===== config.mk =====
export PLATFORM = asap7
export DESIGN_NAME = regset_writeback
export DESIGN_NICKNAME = d
export VERILOG_FILES = /design/src/rtl/regset_writeback.sv
export SDC_FILE = /design/constraint.sdc
export NUM_CORES = 1
export LEC_CHECK = 0
export BUFFER_PORTS_ARGS = -buffer_cell BUFx2_ASAP7_75t_R
export CAP_MARGIN = 30
export CORE_ASPECT_RATIO = 0.8
export CORE_MARGIN = 2
export CORE_UTILIZATION = 55
export CORNER = TC
export CTS_BUF_LIST = BUFx16f_ASAP7_75t_R
export CTS_CLUSTER_DIAMETER = 5
export DETAILED_ROUTE_END_ITERATION = 8
export HOLD_SLACK_MARGIN = 15.0
export MAX_ROUTING_LAYER = M5
export PLACE_DENSITY_LB_ADDON = 0.1
export SLEW_MARGIN = 20
export SYNTH_ARGS = -nofsm -noshare
export SYNTH_HDL_FRONTEND = slang
export SYNTH_SLANG_ARGS = --single-unit

===== constraint.sdc =====
# times in ps, capacitances in fF
create_clock -name CLK -period 700 [get_ports CLK]
set_clock_uncertainty 5 [all_clocks]
set_input_delay 35 -clock CLK [delete_from_list [all_inputs] [get_ports CLK]]
set_output_delay 35 -clock CLK [all_outputs]
set_load 2 [all_outputs]

===== src/rtl/regset_writeback.sv =====
// Writeback arbiter for the 32 x 32-bit register set: merges the never-stalled ALU
// result with an in-order load FIFO and reports per-register pending-write flags.
module regset_writeback #(
    parameter int XLEN  = 32,
    parameter int DEPTH = 4,
    parameter int CW    = 3
) (
    input  logic            CLK,
    input  logic            RES,
    input  logic            alu_valid,
    input  logic [4:0]      alu_rd,
    input  logic [XLEN-1:0] alu_data,
    input  logic            ld_valid,
    output logic            ld_ready,
    input  logic [4:0]      ld_rd,
    input  logic [XLEN-1:0] ld_data,
    input  logic [4:0]      A_Q0,
    input  logic [4:0]      A_Q1,
    input  logic [4:0]      A_QD,
    output logic            busy_Q0,
    output logic            busy_Q1,
    output logic            busy_QD,
    output logic [XLEN-1:0] D,
    output logic [4:0]      A_D,
    output logic            write_enable,
    output logic [CW-1:0]   fifo_count
);

    localparam int PW = $clog2(DEPTH);

    logic [XLEN-1:0]  data_mem [DEPTH];
    logic [4:0]       rd_mem   [DEPTH];
    logic [PW-1:0]    wr_ptr;
    logic [PW-1:0]    rd_ptr;
    logic             alu_sel;
    logic             push;
    logic             pop;
    logic [DEPTH-1:0] occupied;

    // ALU wins the port; x0 destinations are discarded so they never block a pop.
    assign ld_ready = (fifo_count < CW'(DEPTH));
    assign alu_sel  = alu_valid && (alu_rd != 5'd0);
    assign pop      = !alu_sel && (fifo_count != '0);
    assign push     = ld_valid && ld_ready && (ld_rd != 5'd0);

    always_ff @(posedge CLK or posedge RES) begin
        if (RES) begin
            for (int i = 0; i < DEPTH; i++) begin
                data_mem[i] <= '0;
                rd_mem[i]   <= '0;
            end
            wr_ptr     <= '0;
            rd_ptr     <= '0;
            fifo_count <= '0;
        end else begin
            if (push) begin
                data_mem[wr_ptr] <= ld_data;
                rd_mem[wr_ptr]   <= ld_rd;
                wr_ptr           <= wr_ptr + PW'(1);
            end
            if (pop) begin
                rd_ptr <= rd_ptr + PW'(1);
            end
            case ({push, pop})
                2'b10:   fifo_count <= fifo_count + CW'(1);
                2'b01:   fifo_count <= fifo_count - CW'(1);
                default: fifo_count <= fifo_count;
            endcase
        end
    end

    // D and A_D hold their last value on idle cycles; only the strobe drops.
    always_ff @(posedge CLK or posedge RES) begin
        if (RES) begin
            D            <= '0;
            A_D          <= '0;
            write_enable <= 1'b0;
        end else if (alu_sel) begin
            D            <= alu_data;
            A_D          <= alu_rd;
            write_enable <= 1'b1;
        end else if (pop) begin
            D            <= data_mem[rd_ptr];
            A_D          <= rd_mem[rd_ptr];
            write_enable <= 1'b1;
        end else begin
            write_enable <= 1'b0;
        end
    end

    always_comb begin
        occupied = '0;
        for (int i = 0; i < DEPTH; i++) begin
            occupied[i] = CW'(PW'(i) - rd_ptr) < fifo_count;
        end
    end

    function automatic logic query_busy(input logic [4:0] q);
        logic hit;
        hit = write_enable && (A_D == q);
        for (int i = 0; i < DEPTH; i++) begin
            if (occupied[i] && (rd_mem[i] == q)) begin
                hit = 1'b1;
            end
        end
        return hit && (q != 5'd0);
    endfunction

    always_comb begin
        busy_Q0 = query_busy(A_Q0);
        busy_Q1 = query_busy(A_Q1);
        busy_QD = query_busy(A_QD);
    end

endmodule


==> run_results.csv, run 1 <==
group,metric,value,unit
yosys,yosysUniqueCellTypes,29,
clock_network,worstSkewPairLatency,63,ps
global_route,grt_max_degree,165,
clock_network,clock-sinks,193,
setup_path,timing.rr.end,"D[3]",
floorplanning,initial_core_util,56.49,%
route,drt_iter0_markers,231,
cells_and_area,syn_to_final_growth,20.38,%
clock_network,h-tree-depth,4,
cells_and_area,nFillCells,1560,
setup_path,reg2reg_slack,275,ps
route,wl,3662,microns
yosys,avgSynthCellArea,0.1444,sq um
floorplanning,coreArea,291.5,sq um
timing,timing.fmax,2353,MHz
setup_path,crit_type,"reg2reg",
clock_network,cts_resized,0,
global_route,grt_pass1_wl,5701,microns
power,ir_drop,4.258,mV
timing,setup_viol,0,
clock_network,cts_setup_buffers,0,
timing,finalMaxSlewViolations,0,
worst_hold_path,hold_path_depth,3,
timing,slew_headroom,3.592,%
placed_design,port_buffers,137,
clock_network,cts_made_buffers,17,
global_route,grtUsageTotal,12.59,%
route,num_vias,11930,
setup_path,reg2reg_depth,7,
route,wl_m3,1634,microns
cells_and_area,final_nets,1667,
global_route,grt_pass1_vias,10410,
placed_design,placed_area,177.6,sq um
setup_path,required,734,ps
yosys,yosys_register_bits,193,
worst_hold_path,min_to,"data_mem[26]",
floorplanning,io_pins,138,
placed_design,hpwlAfterDp,2397,microns
timing,period_needed,425.0,ps
power,power_density,10360,nW/um^2
floorplanning,die_w,23.34,microns
timing,worst_pin_slew,308.5,ps
yosys,syn-cell-area,164.7,sq um
placed_design,gp_congestion,0.6405,
clock_network,cts_tree,"built",
cells_and_area,fin_area,198.2,sq um
clock_network,clockBufferDepth,2,
setup_path,crit_path_max_fanout,129,
route,wl_m2,1527,microns
yosys,synthCells,1140,
setup_path,worstReg2RegStart,"rd_ptr[1]",
power,leakage,137.3,nW
route,via_per_inst,7.031,
global_route,overflow,0,
setup_path,cp-end-kind,"register",
yosys,ys_seq_area_share,44.43,%
setup_path,cp.arrival,459,ps
timing,rsz0062_at_grt,"no",
route,antenna_left,0,
clock_network,holdBufCountCts,158,
cells_and_area,drive_gt1_share,41.70,%
route,drc,0,
job,maxCapViolations,0,
worst_hold_path,hold_path.class,"in2reg",
clock_network,clk_pin_slew,16,ps
worst_hold_path,hold_start,"ld_data[26]",
route,m4_length,370,microns
yosys,yosysWarningCount,1,
floorplanning,fp.dieH,19.48,microns
cells_and_area,diodes,0,
clock_network,cts_root_buf,"BUFx16f",
floorplanning,row_count,56,
route,wl_per_cell,2.158,microns
timing,final_hold_viol_count,0,
floorplanning,dieArea,454.6,sq um
status,outcome,"complete, no violations",
timing,setup-tns-final,0,ps
route,detail_route.first_pass.iterations,4,
timing,fin_crit_sh,60.72,%
cells_and_area,finish.utilization,68.00,%
setup_path,critPathLaunchType,"register",
==> worst max-delay path by stage <==
stage	startpoint	end	slack, ps	depth (start not counted)
3_5_place_dp	ld_rd[3]	rd_mem[4]	273	6
6_report	rd_ptr[1]	D[3]	275	7
2_1_floorplan	RES	A_D[0]	132	1
5_1_grt	fifo_count[2]	data_mem[63]	268	4
3_3_place_gp	ld_rd[4]	data_mem[32]	277	6
4_1_cts	rd_ptr[1]	busy_Q1	257	6
==> metal layers <==
metal  track usage (%)  vias to the layer above  share of wire (%)
M1                   -                     4407                  -
M2               25.50                     6665                 42
M3               17.02                      756                 45
M4               2.650                      104                 10
M5               2.664                        0                3.5
M6                   -                        0                  0
M7                   -                        -                  0
==> critical path: stages (launching register included) <==
cell	delay (ps)
DFFASRHQNx1	78
BUFx6f	36
BUFx10	42
NAND2x1	51
OA211x2	37
OR3x1	19
AND3x1	24
AO21x1	16
==> cells in the final DEF (no fill, tap or decap), types with 2 or more instances in the layout <==
master         n
AO21x1        40
BUFx24         2
NOR2x1         4
OR3x1         39
OA31x2         2
BUFx3          8
AND5x1         9
INVx3          3
BUFx10         2
AO32x1         6
AND2x2         2
DFFASRHQNx1  193
AND4x1         3
TIEHIx1      193
BUFx16f       19
INVx5          3
AND3x1        36
AO22x1         4
XNOR2x2       21
NAND2x1      265
OR5x1          8
OAI21x1        2
OR3x2          4
BUFx2        295
OA211x2       74
INVx1        119
INVx4          3
BUFx6f         3
OA21x2       152
INVx2          3
XOR2x2        60
==> cells by family (layout without fill, tap and decap cells) <==
kind of cell              count (synthesis)  after routing  synth area share, %
AOI/OAI and AO/OA                       283            283                18.21
other                                     1            193              0.02657
xor gates and xnor gates                 81             81                7.890
DFF                                     193            193                44.43
buffers and inverters                   211            464                9.245
and+or+nand+nor                         371            371                20.20
==> power breakdown <==
group          switching (W)  internal [W]  total [W]  leakage, nW
Sequential          0.000165      0.000564   0.000729         36.5
Clock               0.000139      0.000175   0.000313         9.96
Combinational       0.000437      0.000574    0.00101         90.8
==> synth_stat cells (all sizes together) <==
master	number	area (sq um)
OR3	43	3.820
AND3	36	3.149
BUF	91	9.973
AOI22	1	0.1458
OAI22	1	0.1458
AND5	9	1.050
AND4	3	0.3062
NAND2	265	23.18
AO221	1	0.1458
AO21	40	3.499
OA21	152	15.51
XOR2	60	9.623
NOR2	4	0.3499
NAND3	1	0.2916
OA31	2	0.4374
AO22	4	0.5249
INV	120	5.249
OAI21	2	0.2333
AND2	2	0.1750
OR5	8	0.9331
OA211	74	8.631
DFFASRHQN	193	73.16
AO32	6	0.6998
XNOR2	21	3.368
TIEHI	1	0.04374
==> metrics by stage <==
stage / instances / setup WS [ps] / hold slack [ps] / total power [W]
after floorplan: 1332 / 131.7 / 36.30 / 0.001617
after detailed placement: 1501 / 272.8 / 48.01 / 0.001704
after CTS: 1689 / 256.8 / 15.07 / 0.002035
final: 1697 / 275.0 / 19.50 / 0.002054
after global routing: 1697 / 268.4 / 16.66 / 0.002121
after global placement: 1501 / 277.1 / 47.91 / 0.001696
==> state kept, by name (all words and copies together), names as in the netlist <==
signal        flops
rd_mem           20
write_enable      1
A_D               5
fifo_count        3
D                32
rd_ptr            2
wr_ptr            2
data_mem        128
==> layout make-up <==
cell class                      count  area, sq um  area share, %
Inverter                          120        5.293          2.670
Tie cell                          193        8.442          4.259
Clock buffer                       17        5.453          2.751
Timing Repair Buffer              314        25.06          12.64
Clock inverter                     13        1.312         0.6620
Tap cell                          112        3.266          1.648
Sequential cell                   193        73.16          36.91
Multi-Input combinational cell    735        76.22          38.46
(Power assumes the default switching activity.)
==> run 2, diff against run 1 <==
--- a/config.mk
+++ b/config.mk
@@ -9,7 +9,7 @@
 export CAP_MARGIN = 30
 export CORE_ASPECT_RATIO = 0.8
 export CORE_MARGIN = 2
-export CORE_UTILIZATION = 55
+export CORE_UTILIZATION = 54
 export CORNER = TC
 export CTS_BUF_LIST = BUFx16f_ASAP7_75t_R
 export CTS_CLUSTER_DIAMETER = 5
==> constraint.sdc (replaced) <==
# times in ps, capacitances in fF
create_clock -name CLK -period 345 [get_ports CLK]
set_clock_uncertainty 5 [all_clocks]
set_input_delay 17.25 -clock CLK [delete_from_list [all_inputs] [get_ports CLK]]
set_output_delay 17.25 -clock CLK [all_outputs]
set_load 2 [all_outputs]
==> run_results.csv, run 2 (synthesis results as in run 1) <==
group,metric,value,unit
setup_path,cp-end-kind,"output pin",
setup_path,cp.arrival,317,ps
setup_path,reg2reg_depth,8,
cells_and_area,final_cell_mix,"BUFx2, NAND2x1, DFFASRHQNx1, TIEHIx1, OA21x2",
route,wl,3852,microns
placed_design,gp_congestion,0.6688,
power,leakage,146.9,nW
setup_path,required,323,ps
global_route,grt_pass1_vias,11480,
timing,slew_headroom,52.10,%
timing,finalMaxSlewViolations,0,
clock_network,cts_root_buf,"BUFx16f",
setup_path,crit_type,"reg2out",
route,drc,0,
timing,fin_crit_sh,98.38,%
worst_hold_path,hold_path_depth,4,
setup_path,cp_top_family,"flip-flops",
timing,rsz0062_at_grt,"no",
power,pwr-share-clk,14.6,%
setup_path,crit_slowest_cell,"DFFASRHQNx1",
setup_path,max_stage_delay,88,ps
setup_path,critPathLaunchType,"register",
cells_and_area,layout_commonest_cell,"BUFx2",
status,outcome,"complete, no violations",
route,detail_route.first_pass.iterations,4,
clock_network,cts_tree,"built",
power,p_sw_share,35.53,%
cells_and_area,drive_gt1_share,45.97,%
cells_and_area,reg_top3,"data_mem x128, D x32, rd_mem x20",
clock_network,clk_pin_slew,14,ps
power,power_density,20840,nW/um^2
cells_and_area,largest_reg_flops,128,
global_route,grt_max_degree,82,
global_route,grt_pass1_wl,6014,microns
power,ir_drop,10.60,mV
clock_network,clockBufferDepth,2,
clock_network,h-tree-depth,4,
power,p_int,0.002800,W
timing,setup_viol,0,
timing,worst_pin_slew,153.3,ps
route,num_vias,12450,
floorplanning,dieArea,461.5,sq um
setup_path,path_buf_inv,1,
job,maxCapViolations,0,
power,pwr-share-comb,52.2,%
floorplanning,coreArea,299.2,sq um
floorplanning,row_count,57,
route,wl_per_cell,2.107,microns
global_route,overflow,0,
floorplanning,fp.dieH,19.62,microns
floorplanning,die_w,23.52,microns
worst_hold_path,hold_path.class,"in2reg",
setup_path,reg2reg_slack,12,ps
timing,timing.fmax,2946,MHz
clock_network,cts_made_buffers,17,
cells_and_area,fin_area,208.4,sq um
clock_network,worstSkewPairLatency,64,ps
cells_and_area,final_nets,1795,
route,antenna_left,0,
placed_design,place_ws,40.25,ps
cells_and_area,regMostFlops,"data_mem",
timing,final_hold_viol_count,0,
setup_path,crit_path_cell_trace,"XOR2x2 -> AND5x1 -> AO32x1 -> OA31x2 -> BUFx2",
power,p_switching,0.001543,W
timing,period_needed,339.4,ps
placed_design,port_buffers,137,
timing,setup-tns-final,0,ps
timing,fin_ws,5.597,ps
placed_design,placed_area,179.7,sq um
setup_path,path_depth,5,
global_route,grtUsageTotal,13.11,%
power,p_seq_share,33.3,%
route,drt_iter0_markers,204,
setup_path,crit_path_max_fanout,5,
cells_and_area,diodes,0,
floorplanning,initial_core_util,55.03,%
clock_network,clock-sinks,193,
cells_and_area,syn_to_final_growth,26.56,%
floorplanning,io_pins,138,
route,via_per_inst,6.811,
placed_design,hpwlAfterDp,2331,microns
## run 2: final cells by class
class | instances | area (sq um)
inverter | 120 | 5.307
clock buffer | 17 | 5.453
tap | 114 | 3.324
multi-input combinational | 735 | 76.22
tie | 193 | 8.442
timing repair buffer | 442 | 34.73
clock inverter | 14 | 1.735
fill | 1576 | 90.80
sequential | 193 | 73.16
## run 2: worst paths after layout
kind	from	end
hold / removal	ld_rd[1]	rd_mem[1]
min in group asynchronous	RES	data_mem[51]
hold reg to reg	data_mem[17]	data_mem[17]
max in group asynchronous	RES	data_mem[74]
setup / recovery	rd_mem[12]	busy_Q0
setup reg to reg	rd_ptr[1]	D[7]
## run 2: stage by stage
stage | utilization [%] | cells | hold slack [ps] | total power (W)
after floorplan | - | 1332 | 18.55 | 0.003275
after global placement | 60.08 | 1515 | 36.85 | 0.003475
after detailed placement | 60.08 | 1515 | 37.00 | 0.003485
after CTS | 69.27 | 1821 | 15.94 | 0.004315
after global routing | 69.65 | 1828 | 16.75 | 0.004488
final | 69.65 | 1828 | 18.89 | 0.004343
## run 2: worst reg2reg max path, stage by stage, from the launching register on
cell	delay (ps)
DFFASRHQNx1	59
BUFx6f	31
BUFx24	36
NAND2x1	78
OA211x2	32
OR3x1	17
AND3x1	24
AO21x1	16
BUFx2	18
## run 2: timing repair
action / CTS / global route
resized for setup: 0 / 2
pin swaps: 0 / 5
setup endpoints to repair: 3 / 1
hold buffers: 265 / 1
gates cloned: 0 / 0
hold endpoints to repair: 238 / 7
setup buffers: 10 / 4
## run 2: power groups by stage
stage / Sequential (W) / Combinational [W] / Clock [W]
4_1_cts: 0.00144 / 0.00224 / 0.000635
3_5_place_dp: 0.00147 / 0.00201 / 0
5_1_grt: 0.00146 / 0.00237 / 0.000655
3_3_place_gp: 0.00147 / 0.00200 / 0
6_report: 0.00144 / 0.00227 / 0.000632
2_1_floorplan: 0.00142 / 0.00186 / 0
## run 2: per-layer routing
metal | global-route usage [%] | routed length [microns] | part of all wire, % | up-vias
M5 | 2.556 | 143 | 3.7 | 0
M4 | 3.554 | 482 | 13 | 109
M7 | - | 0 | 0 | -
M2 | 23.28 | 1399 | 36 | 6807
M6 | - | 0 | 0 | 0
M3 | 19.86 | 1826 | 47 | 870
M1 | - | - | - | 4664
==> run 3, diff against run 2 <==
--- a/config.mk
+++ b/config.mk
@@ -8,12 +8,12 @@
 export BUFFER_PORTS_ARGS = -buffer_cell BUFx2_ASAP7_75t_R
 export CAP_MARGIN = 30
 export CORE_ASPECT_RATIO = 0.8
-export CORE_MARGIN = 2
 export CORE_UTILIZATION = 54
 export CORNER = TC
 export CTS_BUF_LIST = BUFx16f_ASAP7_75t_R
 export CTS_CLUSTER_DIAMETER = 5
 export DETAILED_ROUTE_END_ITERATION = 8
+export GPL_TIMING_DRIVEN = 1
 export HOLD_SLACK_MARGIN = 15.0
 export MAX_ROUTING_LAYER = M5
 export PLACE_DENSITY_LB_ADDON = 0.1
==> run_results.csv, run 3 (synthesis results as in run 1) <==
group,metric,value,unit
cells_and_area,layout_commonest_cell,"BUFx2",
worst_hold_path,hold_start,"ld_data[6]",
setup_path,crit_path_cell_trace,"BUFx3 -> XOR2x2 -> AND5x1 -> AO22x1 -> OA31x2 -> BUFx2",
power,power_density,20870,nW/um^2
setup_path,crit_slowest_cell,"DFFASRHQNx1",
global_route,grtUsageTotal,15.33,%
setup_path,worstReg2RegStart,"fifo_count[1]",
job,maxCapViolations,0,
setup_path,required,323,ps
setup_path,reg2reg_slack,16,ps
clock_network,cts_root_buf,"BUFx16f",
floorplanning,fp.dieH,17.62,microns
worst_hold_path,hold_path_depth,4,
floorplanning,coreArea,300.0,sq um
setup_path,cp.arrival,317,ps
global_route,grt_pass1_vias,11350,
cells_and_area,instances_no_fill,1815,
clock_network,clock-sinks,193,
clock_network,h-tree-depth,4,
floorplanning,row_count,57,
cells_and_area,largest_reg_flops,128,
placed_design,placed_cells,1520,
timing,setup-tns-final,0,ps
route,wl_per_cell,1.981,microns
setup_path,reg2reg_depth,8,
global_route,grt_max_degree,83,
power,ir_drop,8.957,mV
timing,fin_ws,5.378,ps
placed_design,port_buffers,137,
placed_design,hpwlAfterDp,2216,microns
setup_path,timing.rr.end,"D[15]",
route,detail_route.first_pass.iterations,4,
setup_path,max_stage_delay,80,ps
clock_network,clockBufferDepth,2,
cells_and_area,final_nets,1782,
route,antenna_left,0,
timing,finalMaxSlewViolations,0,
clock_network,clk_pin_slew,13,ps
timing,rsz0062_at_grt,"no",
placed_design,gp_congestion,0.6678,
cells_and_area,drive_gt1_share,45.56,%
timing,setup_viol,0,
global_route,overflow,0,
cells_and_area,diodes,0,
cells_and_area,fin_area,206.4,sq um
setup_path,cp-end-kind,"output pin",
placed_design,placed_area,180.3,sq um
floorplanning,initial_core_util,54.88,%
floorplanning,dieArea,379.2,sq um
setup_path,critPathLaunchType,"register",
cells_and_area,regMostFlops,"data_mem",
setup_path,crit_type,"reg2out",
worst_hold_path,min_to,"data_mem[102]",
clock_network,worstSkewPairLatency,63,ps
timing,period_needed,339.6,ps
route,drt_iter0_markers,230,
setup_path,cp-startpoint,"rd_mem[3]",
status,outcome,"complete, no violations",
route,wl,3595,microns
timing,fin_crit_sh,98.44,%
route,drc,0,
timing,final_hold_viol_count,0,
floorplanning,io_pins,138,
cells_and_area,reg_top3,"data_mem x128, D x32, rd_mem x20",
worst_hold_path,hold_path.class,"in2reg",
route,num_vias,12450,
floorplanning,die_w,21.52,microns
global_route,grt_pass1_wl,5722,microns
clock_network,cts_made_buffers,17,
timing,worst_pin_slew,174.2,ps
cells_and_area,syn_to_final_growth,25.34,%
timing,timing.fmax,2944,MHz
route,via_per_inst,6.858,
setup_path,crit_path_max_fanout,5,
cells_and_area,final_cell_mix,"BUFx2, NAND2x1, DFFASRHQNx1, TIEHIx1, OA21x2",
timing,slew_headroom,45.58,%
placed_design,place_ws,48.28,ps
power,leakage,145.7,nW
clock_network,cts_tree,"built",
-- run 3: area by class of cell --
class,count,area (sq um)
clock inverter,14,0.7873
multi-input combinational,735,76.46
clock buffer,17,5.453
sequential,193,73.16
fill,1598,93.63
timing repair buffer,429,33.45
tap,114,3.324
tie,193,8.442
inverter,120,5.307
-- run 3: critical path, delay by kind of cell (launching register included) --
kind	cells	cell delay, ps
XOR/XNOR	1	31
buffers and inverters	2	52
AND/OR/NAND/NOR	1	37
flip-flops	1	80
AO/OA/AOI/OAI	2	55
-- run 3: report_power, final --
| group | internal, W | total [W] | leakage [nW] | switching (W) |
|---|---|---|---|---|
| sequential | 0.00115 | 0.00145 | 36.5 | 0.000305 |
| clock | 0.000345 | 0.000605 | 9.36 | 0.000260 |
| combinational | 0.00129 | 0.00225 | 99.8 | 0.000956 |
| total | 0.00279 | 0.00431 | 146 | 0.00152 |
-- run 3: stage by stage --
stage | total power (W) | util [%] | hold WS, ps
final | 0.004306 | 68.79 | 19.46
after CTS | 0.004271 | 68.46 | 16.13
after floorplan | 0.003275 | - | 18.55
after detailed placement | 0.003492 | 60.10 | 37.01
after global placement | 0.003477 | 60.10 | 36.78
after global routing | 0.004447 | 68.79 | 17.65
-- run 3: worst max-delay path by stage --
stage | slack, ps | endpoint
6_report | 5 | busy_Q0
5_1_grt | 1 | busy_QD
4_1_cts | 0.06 | busy_Q1
3_5_place_dp | 48 | fifo_count[1]
3_3_place_gp | 51 | fifo_count[1]
2_1_floorplan | 64 | A_D[0]
-- run 3: metal layers --
layer	up-vias	GRT usage [%]	routed length, microns
M1	4638	-	-
M2	6926	28.54	1398
M3	774	23.79	1732
M4	109	2.841	361
M5	0	2.423	102
M6	0	-	0
M7	-	-	0
-- run 3: what timing repair did --
| item | CTS | global route |
|---|---|---|
| cloned | 0 | 0 |
| hold endpoints to repair | 243 | 0 |
| endpoints found under the setup margin | 3 | 15 |
| pin swaps | 0 | 4 |
| setup buffers | 5 | 7 |
| gates resized for setup | 0 | 4 |
| hold buffers | 252 | 0 |
